## src/rtl/button_conditioner_pkg.sv

```systemverilog
// Shared button indices and auto-repeat state encoding for the button front-end.
// Pure definitions; no logic, no timing.
package button_conditioner_pkg;

    localparam int BTN_LEFT   = 0;
    localparam int BTN_RIGHT  = 1;
    localparam int BTN_SELECT = 2;

    localparam int FCNT_BITS = 8;

    typedef enum logic [1:0] {
        IDLE   = 2'd0,
        DELAY  = 2'd1,
        REPEAT = 2'd2
    } rpt_state_e;

endpackage

```

## src/rtl/button_conditioner_btn_channel.sv

```systemverilog
// One button: 2-flop sync, debounce, registered press/release pulses, frame-timed auto-repeat.
// Level and edge pulses appear 2 + 2^DEBOUNCE_BITS cycles after a clean raw edge; no backpressure, en freezes all state.
module btn_channel
    import button_conditioner_pkg::*;
#(
    parameter int DEBOUNCE_BITS = 16,
    parameter int REPEAT_DELAY  = 20,
    parameter int REPEAT_RATE   = 4,
    parameter bit REPEAT_EN     = 1'b1
) (
    input  logic clk,
    input  logic nRst,
    input  logic en,
    input  logic frame_pulse,
    input  logic raw_i,
    output logic level_o,
    output logic press_o,
    output logic release_o
);

    localparam logic [FCNT_BITS-1:0]     DELAY_TGT = FCNT_BITS'(REPEAT_DELAY);
    localparam logic [FCNT_BITS-1:0]     RATE_TGT  = FCNT_BITS'(REPEAT_RATE);
    localparam logic [DEBOUNCE_BITS-1:0] CNT_MAX   = '1;
    localparam logic [DEBOUNCE_BITS-1:0] CNT_ONE   = DEBOUNCE_BITS'(1);

    logic [1:0]               sync_q;
    logic [DEBOUNCE_BITS-1:0] cnt_q, cnt_d;
    logic                     level_q, level_d;
    logic                     press_q, press_d;
    logic                     release_q, release_d;
    rpt_state_e               state_q, state_d;
    logic [FCNT_BITS-1:0]     fcnt_q, fcnt_d;
    logic [FCNT_BITS-1:0]     fcnt_inc;
    logic                     rise, fall, rpt_press;

    // Synchroniser keeps running while en=0 so the pin is never stale on resume.
    always_ff @(posedge clk) begin
        if (!nRst) begin
            sync_q <= 2'b00;
        end else begin
            sync_q <= {sync_q[0], raw_i};
        end
    end

    always_comb begin
        cnt_d   = cnt_q;
        level_d = level_q;
        rise    = 1'b0;
        fall    = 1'b0;
        if (en) begin
            if (sync_q[1] == level_q) begin
                cnt_d = '0;
            end else if (cnt_q == CNT_MAX) begin
                cnt_d   = '0;
                level_d = ~level_q;
                rise    = ~level_q;
                fall    = level_q;
            end else begin
                cnt_d = cnt_q + CNT_ONE;
            end
        end
    end

    // A fall always wins over a due repeat; a rise never counts the coincident frame.
    always_comb begin
        state_d   = state_q;
        fcnt_d    = fcnt_q;
        rpt_press = 1'b0;
        fcnt_inc  = fcnt_q + FCNT_BITS'(1);
        if (en && REPEAT_EN) begin
            case (state_q)
                IDLE: begin
                    if (rise) begin
                        state_d = DELAY;
                        fcnt_d  = '0;
                    end
                end
                DELAY: begin
                    if (fall) begin
                        state_d = IDLE;
                        fcnt_d  = '0;
                    end else if (frame_pulse) begin
                        if (fcnt_inc == DELAY_TGT) begin
                            rpt_press = 1'b1;
                            state_d   = REPEAT;
                            fcnt_d    = '0;
                        end else begin
                            fcnt_d = fcnt_inc;
                        end
                    end
                end
                REPEAT: begin
                    if (fall) begin
                        state_d = IDLE;
                        fcnt_d  = '0;
                    end else if (frame_pulse) begin
                        if (fcnt_inc == RATE_TGT) begin
                            rpt_press = 1'b1;
                            fcnt_d    = '0;
                        end else begin
                            fcnt_d = fcnt_inc;
                        end
                    end
                end
                default: begin
                    state_d = IDLE;
                    fcnt_d  = '0;
                end
            endcase
        end
    end

    always_comb begin
        press_d   = en & (rise | rpt_press);
        release_d = en & fall;
    end

    always_ff @(posedge clk) begin
        if (!nRst) begin
            cnt_q     <= '0;
            level_q   <= 1'b0;
            press_q   <= 1'b0;
            release_q <= 1'b0;
            state_q   <= IDLE;
            fcnt_q    <= '0;
        end else begin
            cnt_q     <= cnt_d;
            level_q   <= level_d;
            press_q   <= press_d;
            release_q <= release_d;
            state_q   <= state_d;
            fcnt_q    <= fcnt_d;
        end
    end

    assign level_o   = level_q;
    assign press_o   = press_q & en;
    assign release_o = release_q & en;

endmodule

```

## src/rtl/button_conditioner.sv

```systemverilog
// Raw-pin front-end for the game: per-button sync/debounce with press, release and auto-repeat pulses.
// Outputs lag a clean raw edge by 2 + 2^DEBOUNCE_BITS cycles; no backpressure, en=0 freezes and silences pulses.
module button_conditioner
    import button_conditioner_pkg::*;
#(
    parameter int                 NUM_BTN       = 3,
    parameter int                 DEBOUNCE_BITS = 16,
    parameter int                 REPEAT_DELAY  = 20,
    parameter int                 REPEAT_RATE   = 4,
    parameter logic [NUM_BTN-1:0] REPEAT_MASK   = 3'b011
) (
    input  logic               clk,
    input  logic               nRst,
    input  logic               en,
    input  logic               frame_pulse,
    input  logic [NUM_BTN-1:0] btn_raw,
    output logic [NUM_BTN-1:0] btn_level,
    output logic [NUM_BTN-1:0] btn_press,
    output logic [NUM_BTN-1:0] btn_release
);

    for (genvar i = 0; i < NUM_BTN; i++) begin : g_ch
        btn_channel #(
            .DEBOUNCE_BITS (DEBOUNCE_BITS),
            .REPEAT_DELAY  (REPEAT_DELAY),
            .REPEAT_RATE   (REPEAT_RATE),
            .REPEAT_EN     (REPEAT_MASK[i])
        ) u_ch (
            .clk         (clk),
            .nRst        (nRst),
            .en          (en),
            .frame_pulse (frame_pulse),
            .raw_i       (btn_raw[i]),
            .level_o     (btn_level[i]),
            .press_o     (btn_press[i]),
            .release_o   (btn_release[i])
        );
    end

endmodule

```

## config.mk

```make
export PLATFORM = asap7
export DESIGN_NAME = button_conditioner
export DESIGN_NICKNAME = d
export VERILOG_FILES = /design/src/rtl/button_conditioner_pkg.sv /design/src/rtl/button_conditioner_btn_channel.sv /design/src/rtl/button_conditioner.sv
export SDC_FILE = /design/constraint.sdc
export NUM_CORES = 1
export LEC_CHECK = 0
export BUFFER_PORTS_ARGS = -buffer_cell BUFx2_ASAP7_75t_R
export CORE_MARGIN = 0.75
export CORE_UTILIZATION = 31
export CORNER = BC
export DETAILED_ROUTE_END_ITERATION = 6
export PLACE_DENSITY = 0.57
export SLEW_MARGIN = 20
export SYNTH_ARGS = -nofsm -noshare
export SYNTH_HDL_FRONTEND = slang
export SYNTH_SLANG_ARGS = --single-unit
```

## constraint.sdc

```tcl
# times in ps, capacitances in fF
create_clock -name clk -period 470 [get_ports clk]
set_input_delay 94 -clock clk [delete_from_list [all_inputs] [get_ports clk]]
set_output_delay 94 -clock clk [all_outputs]
set_load 1 [all_outputs]
```

==> results of run 1 <==
[through the flow]
stage / utilization / cell area (um2)
2_1_floorplan: - / 62.7
5_1_grt: 0.334 / 66.7
3_3_place_gp: 0.323 / 64.5
6_report: 0.334 / 66.7
3_5_place_dp: 0.323 / 64.5
4_1_cts: 0.334 / 66.7
[registers in the layout, indices dropped and copies added (netlist names)]
signal and cells:
g_ch.u_ch.level_o 3, g_ch.u_ch.state_q 4, g_ch.u_ch.press_q 3, g_ch.u_ch.release_q 3, g_ch.u_ch.sync_q 6, g_ch.u_ch.cnt_q 48, g_ch.u_ch.fcnt_q 16
[layout make-up]
type / count / share of cell area
Clock buffer: 13 / 0.0284
Clock inverter: 3 / 0.00437
Inverter: 28 / 0.0186
Multi-Input combinational cell: 339 / 0.522
Sequential cell: 83 / 0.363
Tap cell: 104 / 0.0455
Timing Repair Buffer: 16 / 0.0177
[worst register-to-register path, stage by stage, from the launching register on]
cell and delay (ps):
DFFHQNx1 46, OR2x2 21, OR5x1 54, OR5x1 64
NAND2x2 33, AND5x1 34, AO221x2 22
[cells by family after synthesis]
| logic type | Yosys count | share of synthesized area |
|---|---|---|
| XOR/XNOR | 18 | 0.0461 |
| flip-flops | 83 | 0.386 |
| AO/OA/AOI/OAI | 70 | 0.136 |
| AND/OR/NAND/NOR | 251 | 0.373 |
| buffers and inverters | 57 | 0.0582 |
[power by group through the flow]
stage | logic [uW] | clock network (uW) | registers (uW)
after floorplan | 14.3 | 0 | 279
after global placement | 15.7 | 0 | 279
after global routing | 16.5 | 220 | 268
final | 15.5 | 209 | 268
after CTS | 15.8 | 213 | 268
after detailed placement | 15.8 | 0 | 279
[cells in the final DEF (no fill, tap or decap), drive strengths merged, types with 16 or more instances in the layout]
cell    instances
NAND2          39
DFFHQN         83
AND2           37
INV            31
OA21           16
OR3            28
BUF            29
OR2            17
OR4            16
NOR2           27
AND3           50
[worst max path at each step]
stage / startpoint / endpoint / slack [ps] / cells after the start
3_3_place_gp: en / g_ch[0].u_ch.fcnt_q[7]$_SDFFE_PN0P_ / 113 / 7
3_5_place_dp: en / g_ch[1].u_ch.fcnt_q[2]$_SDFFE_PN0P_ / 108 / 7
5_1_grt: en / g_ch[1].u_ch.fcnt_q[2]$_SDFFE_PN0P_ / 154 / 7
4_1_cts: en / g_ch[1].u_ch.fcnt_q[2]$_SDFFE_PN0P_ / 166 / 7
2_1_floorplan: en / g_ch[0].u_ch.fcnt_q[4]$_SDFFE_PN0P_ / 171 / 9
6_report: en / g_ch[1].u_ch.fcnt_q[3]$_SDFFE_PN0P_ / 163 / 7
[layer usage]
layer,wire length [um],track usage,vias up
M3,484,0.0989,131
M7,0,0,-
M4,61,0.0190,15
M6,0,0,0
M5,18,0.0142,0
M2,459,0.123,2256
M1,-,-,1703
==> impl_metrics.toml, run 1 <==
[timing]
slew_headroom = 0.591
finalHoldWorstSlack_ps = 33.1
drv_slew = 0
fin_crit_sh = 0.653
clock_skew_ps = 3.60
finalSetupTns_ps = 0
finalSetupViolCount = 0
fmax_mhz = 3260
tightest_slew_ps = 131
rsz0062_at_grt = "false"
hold_viol_final = 0
worst_slack_ps = 163
period_needed_ps = 307

[floorplan]
row_count = 52
ios = 16
die_h_um = 15.7
die_w_um = 15.7
die-area_um2 = 247
core-area_um2 = 199
initial_core_util = 0.314

[min_path]
min_to = "g_ch[0].u_ch.sync_q[1]$_SDFF_PN0_"
hold_start = "g_ch[0].u_ch.sync_q[0]$_SDFF_PN0_"
hold_path_depth = 1
hold_class = "reg2reg"

[cells_and_area]
synthToLayoutAreaGrowth_pct = 6.37
final_cells = 586
drive_gt1_frac = 0.297
antennaDiodeCount = 0
layout.nets = 484
fillers = 886
seq_area_um2 = 24.2
multi_input_area_um2 = 34.8

[worst_setup_path]
critical_path_class = "in2reg"
cp-end-kind = "flip-flop"
cpMaxStageDelayCell = "OR4x1"
crit_path_start_kind = "input port"
rr_worst_depth = 6
r2r_slack_ps = 188
crit_arrival_ps = 346
crit_chain = "BUFx2 > INVx2 > OR5x1 > OR4x1 > AOI221x1 > AND3x1 > AO221x1"
r2r_end = "g_ch[0].u_ch.fcnt_q[4]$_SDFFE_PN0P_"
crit_required_ps = 509
cp_top_family = "simple AND/OR/NAND/NOR gates"
worst-path-max-fanout = 13
critPathMaxStageDelay_ps = 56
r2r_start = "g_ch[0].u_ch.cnt_q[1]$_SDFFE_PN0P_"
cp.buffers_inverters = 2

[clock_tree]
clkSlewWorstSetupHoldPaths_ps = 20
hold_buffers = 0
cts_setup_buffers = 0
cts_buffers = 9
cts_resized = 0
cts_tree = "done"
clockRootBuffer = "BUFx4"
cts_htree_levels = 3
clk_latency_ps = 49
cts.sink_count = 83
clockBufferDepth = 2

[global_route]
grt_pass1_wl_mm = 1.70
grt_use_total = 0.0522
grt_max_degree = 39
grt_pass1_vias = 3777
grt-ovfl-total = 0

[synth]
synth.area.top_cells = "DFFHQNx1 39%, AND3x1 7.0%, NAND2x1 5.3%, AND2x2 5.2%, XOR2x2 3.8%"
synth_common_cells = "83 x DFFHQNx1, 50 x AND3x1, 38 x NAND2x1"
yosysTopAreaCell = "DFFHQNx1"
syn_inst = 479
ys_ff_latch = 83
synth_warnings = 1
synth_most_common_cell = "DFFHQNx1"
syn-num-nets = 486
ys_types = 39
synth-async-reset-ratio = 0
synthFlopType = "DFFHQNx1"
synth_area_per_cell_um2 = 0.131
yosysSeqAreaShare = 0.386
synthDominantCellAreaShare = 0.386
synth_area_um2 = 62.7

[pwr]
power_switching_uw = 111
p_comb_frac = 0.031
power_frac_seq = 0.544
p_total_uw = 493
sw_frac_of_total = 0.225
internal_power_uw = 382
leakage_uw = 0.0413
powerDensity_nw_per_um2 = 7400
clkPwrFrac = 0.424
peakVddDrop_mv = 1.69

[routing]
num_vias = 4105
post_drt_via_cell_ratio = 7.01
post-route-drc-count = 0
drt_iter0_drc = 79
avgRoutedWirePerCell_um = 1.75
dr.pass1.iters = 3
ant_nets = 0
routed_wl_mm = 1.02

[place]
dp_hpwl_um = 726
place_ws_ps = 108
place.gp.congestion = 0.492
dp_cells = 570
io_buffers = 15

[job]
maxCapViolCount = 0

[status]
outcome = "completed"
(Power assumes the default switching activity.)
==> run 2, diff against run 1 <==
PLACE_DENSITY = 0.58   (was 0.57)
clock period = 250 ps   (was 470 ps; I/O delays follow)
==> run 2 against run 1 <==
  * Cell area rose by 3.0%
  * Critical path type is now reg2reg
  * Highest routed layer unchanged
  * Critical path depth fell by 1
  * Critical endpoint is now g_ch[0].u_ch.fcnt_q[7]$_SDFFE_PN0P_
  * Global-route usage rose by 0.30 points
  * Final cell count rose by 4.9%
==> impl_metrics.toml, run 2 (synthesized netlist as in run 1, its figures left out) <==
[status]
outcome = "completed"

[routing]
post-route-drc-count = 0
drt_iter0_drc = 149
avgRoutedWirePerCell_um = 1.73
post_drt_via_cell_ratio = 6.82
num_vias = 4193
ant_nets = 0
routed_wl_mm = 1.06
dr.pass1.iters = 4

[global_route]
grt_pass1_wl_mm = 1.80
grt_max_degree = 38
grt_use_total = 0.0553
grt-ovfl-total = 0
grt_pass1_vias = 4106

[cells_and_area]
multi_input_area_um2 = 34.8
largest_register = "g_ch.u_ch.cnt_q"
seq_area_um2 = 24.2
drive_gt1_frac = 0.337
top_regs = "g_ch.u_ch.cnt_q: 48 flops, g_ch.u_ch.fcnt_q: 16 flops, g_ch.u_ch.sync_q: 6 flops"
antennaDiodeCount = 0
layout.nets = 515
final_cells = 615
layout_commonest_cell = "DFFHQNx1"
most-common-layout-cells = "83 x DFFHQNx1, 50 x AND3x1, 38 x NAND2x1, 37 x AND2x2, 31 x BUFx3"
fillers = 932
largest_reg_flops = 48
synthToLayoutAreaGrowth_pct = 9.56

[floorplan]
die-area_um2 = 247
initial_core_util = 0.314
die_w_um = 15.7
row_count = 52
die_h_um = 15.7
ios = 16
core-area_um2 = 199

[clock_tree]
clockRootBuffer = "BUFx4"
cts.sink_count = 83
cts_htree_levels = 3
cts_tree = "done"
clockBufferDepth = 2
cts_resized = 0
clkSlewWorstSetupHoldPaths_ps = 20
clk_latency_ps = 48
cts_buffers = 9
cts_setup_buffers = 0
hold_buffers = 0

[timing]
drv_slew = 0
rsz0062_at_grt = "false"
fin_crit_sh = 0.970
finalHoldWorstSlack_ps = 11.4
period_needed_ps = 242
slew_headroom = 0.714
fmax_mhz = 4120
clock_skew_ps = 3.58
tightest_slew_ps = 91.4
finalSetupViolCount = 0
hold_viol_final = 0

[place]
dp_hpwl_um = 783
io_buffers = 15
place.gp.congestion = 0.512
dp_cells = 601

[min_path]
hold_class = "in2reg"
hold_start = "btn_raw[0]"

[pwr]
powerDensity_nw_per_um2 = 11900
clkPwrFrac = 0.344
p_comb_frac = 0.041
internal_power_uw = 629
power_frac_seq = 0.616
leakage_uw = 0.0448
sw_frac_of_total = 0.232
peakVddDrop_mv = 2.76
power_switching_uw = 190

[worst_setup_path]
critical_path_class = "reg2reg"
r2r_start = "g_ch[0].u_ch.cnt_q[11]$_SDFFE_PN0P_"
worst-path-max-fanout = 8
crit_arrival_ps = 291
cp-end-kind = "flip-flop"
startpoint = "g_ch[0].u_ch.cnt_q[11]$_SDFFE_PN0P_"
crit_path_start_kind = "flip-flop"
crit_required_ps = 298

[job]
maxCapViolCount = 0
==> run 2: changes by cell type in the layout (fill, tap and decap cells not counted) <==
cell,delta
INVx2,-1
BUFx6f,+1
BUFx3,+30
BUFx24,-1
INVx3,+1
INVx6,-1
BUFx12,-2
BUFx4f,+2
==> run 2: power groups by stage <==
stage | Sequential, uW | Combinational (uW) | Clock (uW)
finish | 505 | 33.4 | 281
global route | 504 | 35.2 | 303
detailed placement | 524 | 33.8 | 0
CTS | 505 | 33.8 | 287
floorplan | 524 | 28.2 | 0
global placement | 524 | 33.5 | 0
==> run 2: final cells by class <==
class | instances | share of cell area
flip-flops and latches | 83 | 0.353
repair buffers | 47 | 0.0575
clock buffers | 12 | 0.0178
well taps | 104 | 0.0442
clock inverters | 2 | 0.00212
multi-input cells | 339 | 0.507
inverters | 28 | 0.0187
==> run 2: path summary, 6_finish.rpt <==
check                                                      endpoint  slack (ps)  cells after the start
worst min register to register    g_ch[2].u_ch.sync_q[1]$_SDFF_PN0_          33                      1
worst min-delay path              g_ch[0].u_ch.sync_q[0]$_SDFF_PN0_          11                      2
worst max-delay path            g_ch[0].u_ch.fcnt_q[7]$_SDFFE_PN0P_           8                      6
worst max register to register  g_ch[0].u_ch.fcnt_q[7]$_SDFFE_PN0P_           8                      6
==> run 2: worst max-delay path, cell delays in order (launching register included) <==
cell and delay (ps):
DFFHQNx1 40, OR4x1 31, OR5x1 37, OR5x1 50
OA21x2 27, OA211x2 30, AO221x2 25
==> run 2: per-layer routing <==
| metal | wire [um] | track usage | part of all wire | vias to the layer above |
|---|---|---|---|---|
| M1 | - | - | - | 1763 |
| M3 | 531 | 0.113 | 0.50 | 137 |
| M4 | 68 | 0.0198 | 0.064 | 12 |
| M5 | 14 | 0.0127 | 0.013 | 0 |
| M6 | 0 | 0 | 0 | 0 |
| M7 | 0 | 0 | 0 | - |
| M2 | 449 | 0.123 | 0.42 | 2281 |
==> run 2: metrics by stage <==
stage | setup TNS (ps) | area, um2 | util | setup slack (ps) | total power (uW)
finish | 0 | 68.7 | 0.344 | 7.51 | 819
global route | 0 | 68.7 | 0.344 | 0.232 | 842
CTS | 0 | 68.7 | 0.344 | 7.04 | 825
detailed placement | 0 | 67.3 | 0.337 | 0.575 | 558
global placement | 0 | 67.3 | 0.337 | 3.93 | 557
floorplan | -8.50 | 62.9 | - | -2.84 | 552
==> run 3, diff against run 2 <==
PLACE_DENSITY = 0.57   (was 0.58)
SKIP_LAST_GASP = 1   (was not set)
clock period = 260 ps   (was 250 ps; I/O delays follow)
==> run 3 against run 2 <==
  * Sequential share of layout area is 0.075 points lower
  * Wire length grew 0.38%
  * Via count rose by 0.64%
  * Cell area increased by 0.21%
  * Sequential power down 4.2%
  * Final cell count decreased by 1.5%
  * Clock power increased by 42%
  * Clock skew down 0.16 ps
  * Worst hold slack gained 1.3 ps
  * Utilization rose by 0.073 points
==> impl_metrics.toml, run 3 (synthesized netlist as in run 1, its figures left out) <==
[worst_setup_path]
cp-end-kind = "flip-flop"
critical_path_class = "reg2reg"
crit_path_start_kind = "flip-flop"
worst-path-max-fanout = 7
r2r_slack_ps = 12
crit_required_ps = 301
crit_arrival_ps = 289

[clock_tree]
cts_resized = 0
cts_htree_levels = 3
cts_buffers = 9
hold_buffers = 0
clockRootBuffer = "BUFx4"
cts_setup_buffers = 0
clk_latency_ps = 49
clockBufferDepth = 2
clkSlewWorstSetupHoldPaths_ps = 21
cts.sink_count = 83
cts_tree = "done"

[pwr]
powerDensity_nw_per_um2 = 13300
p_total_uw = 914
peakVddDrop_mv = 3.70
leakage_uw = 0.0442

[global_route]
grt_pass1_wl_mm = 1.81
grt_use_total = 0.0550
grt-ovfl-total = 0
grt_pass1_vias = 4077
grt_max_degree = 38

[status]
outcome = "completed"

[cells_and_area]
fillers = 905
top_regs = "g_ch.u_ch.cnt_q: 48 flops, g_ch.u_ch.fcnt_q: 16 flops, g_ch.u_ch.sync_q: 6 flops"
layout.nets = 504
synthToLayoutAreaGrowth_pct = 9.79
largest_register = "g_ch.u_ch.cnt_q"
layout_commonest_cell = "DFFHQNx1"
final_area_um2 = 68.8
most-common-layout-cells = "83 x DFFHQNx1, 50 x AND3x1, 38 x NAND2x1, 37 x AND2x2"
antennaDiodeCount = 0
largest_reg_flops = 48
drive_gt1_frac = 0.325

[timing]
drv_slew = 0
tightest_slew_ps = 74.2
period_needed_ps = 248
finalSetupTns_ps = 0
finalSetupViolCount = 0
clock_skew_ps = 3.42
hold_viol_final = 0
rsz0062_at_grt = "false"
fin_crit_sh = 0.955
fmax_mhz = 4030
slew_headroom = 0.768

[min_path]
hold_class = "in2reg"

[floorplan]
die_w_um = 15.7
core-area_um2 = 199
ios = 16
row_count = 52
initial_core_util = 0.314
die_h_um = 15.7
die-area_um2 = 247

[place]
dp_hpwl_um = 763
placed_cell_area_um2 = 66.3
place.gp.congestion = 0.494
io_buffers = 15

[job]
maxCapViolCount = 0

[routing]
post-route-drc-count = 0
wl_m3_um = 513
avgRoutedWirePerCell_um = 1.76
wl_m4_um = 66
wl_m2_um = 469
num_vias = 4220
dr.pass1.iters = 3
drt_iter0_drc = 114
ant_nets = 0
routed_wl_mm = 1.07
post_drt_via_cell_ratio = 6.96
-- run 3: cell types whose count changed in the layout (fill, tap and decap cells not counted) --
cell,delta
BUFx2,-1
BUFx24,+2
BUFx3,-11
BUFx4f,-1
CKINVDCx5p33,+1
INVx2,+1
INVx3,-1
INVx6,+1
-- run 3: cell type report --
cell class                 instances  area (um2)  share of cell area
clock buffer                      12        1.91              0.0278
clock inverter                     4       0.612             0.00890
inverter                          28        1.24              0.0180
multi-input combinational        339        34.8               0.506
sequential                        83        24.2               0.352
tap                              104        3.03              0.0441
timing repair buffer              36        2.99              0.0434
-- run 3: critical path, stage by stage (launching register included) --
cell and delay (ps):
DFFHQNx1 44, OR4x1 31, OR5x1 36, OR5x1 50
NAND2x2 23, AND5x1 31, AO221x2 22
-- run 3: where the power goes --
group / internal [uW] / switching [uW] / leakage, uW
sequential: 481 / 3.68 / 0.0137
clock: 207 / 193 / 0.00201
combinational: 11.8 / 18.2 / 0.0286
-- run 3: worst paths after layout --
check                                                    startpoint                                   to  cells past startpoint
worst max-delay path            g_ch[0].u_ch.cnt_q[12]$_SDFFE_PN0P_  g_ch[0].u_ch.fcnt_q[2]$_SDFFE_PN0P_                      6
worst min-delay path                                     btn_raw[0]    g_ch[0].u_ch.sync_q[0]$_SDFF_PN0_                      2
worst max register to register  g_ch[0].u_ch.cnt_q[12]$_SDFFE_PN0P_  g_ch[0].u_ch.fcnt_q[2]$_SDFFE_PN0P_                      6
worst min register to register    g_ch[0].u_ch.sync_q[0]$_SDFF_PN0_    g_ch[0].u_ch.sync_q[1]$_SDFF_PN0_                      1
-- run 3: stage by stage --
step	hold WS, ps	util	std cells	setup slack, ps
2_1_floorplan	32.8	-	479	2.72
3_3_place_gp	33.2	0.332	590	12.7
3_5_place_dp	33.5	0.332	590	10.8
4_1_cts	10.4	0.345	606	12.7
5_1_grt	8.94	0.345	606	5.65
6_report	12.8	0.345	606	11.7
-- run 3: metal layers --
metal / share of wire / track usage / vias to the layer above
M1: - / - / 1743
M2: 0.44 / 0.129 / 2297
M3: 0.48 / 0.108 / 169
M4: 0.062 / 0.0184 / 11
M5: 0.016 / 0.0121 / 0
M6: 0 / 0 / 0
M7: 0 / 0 / -
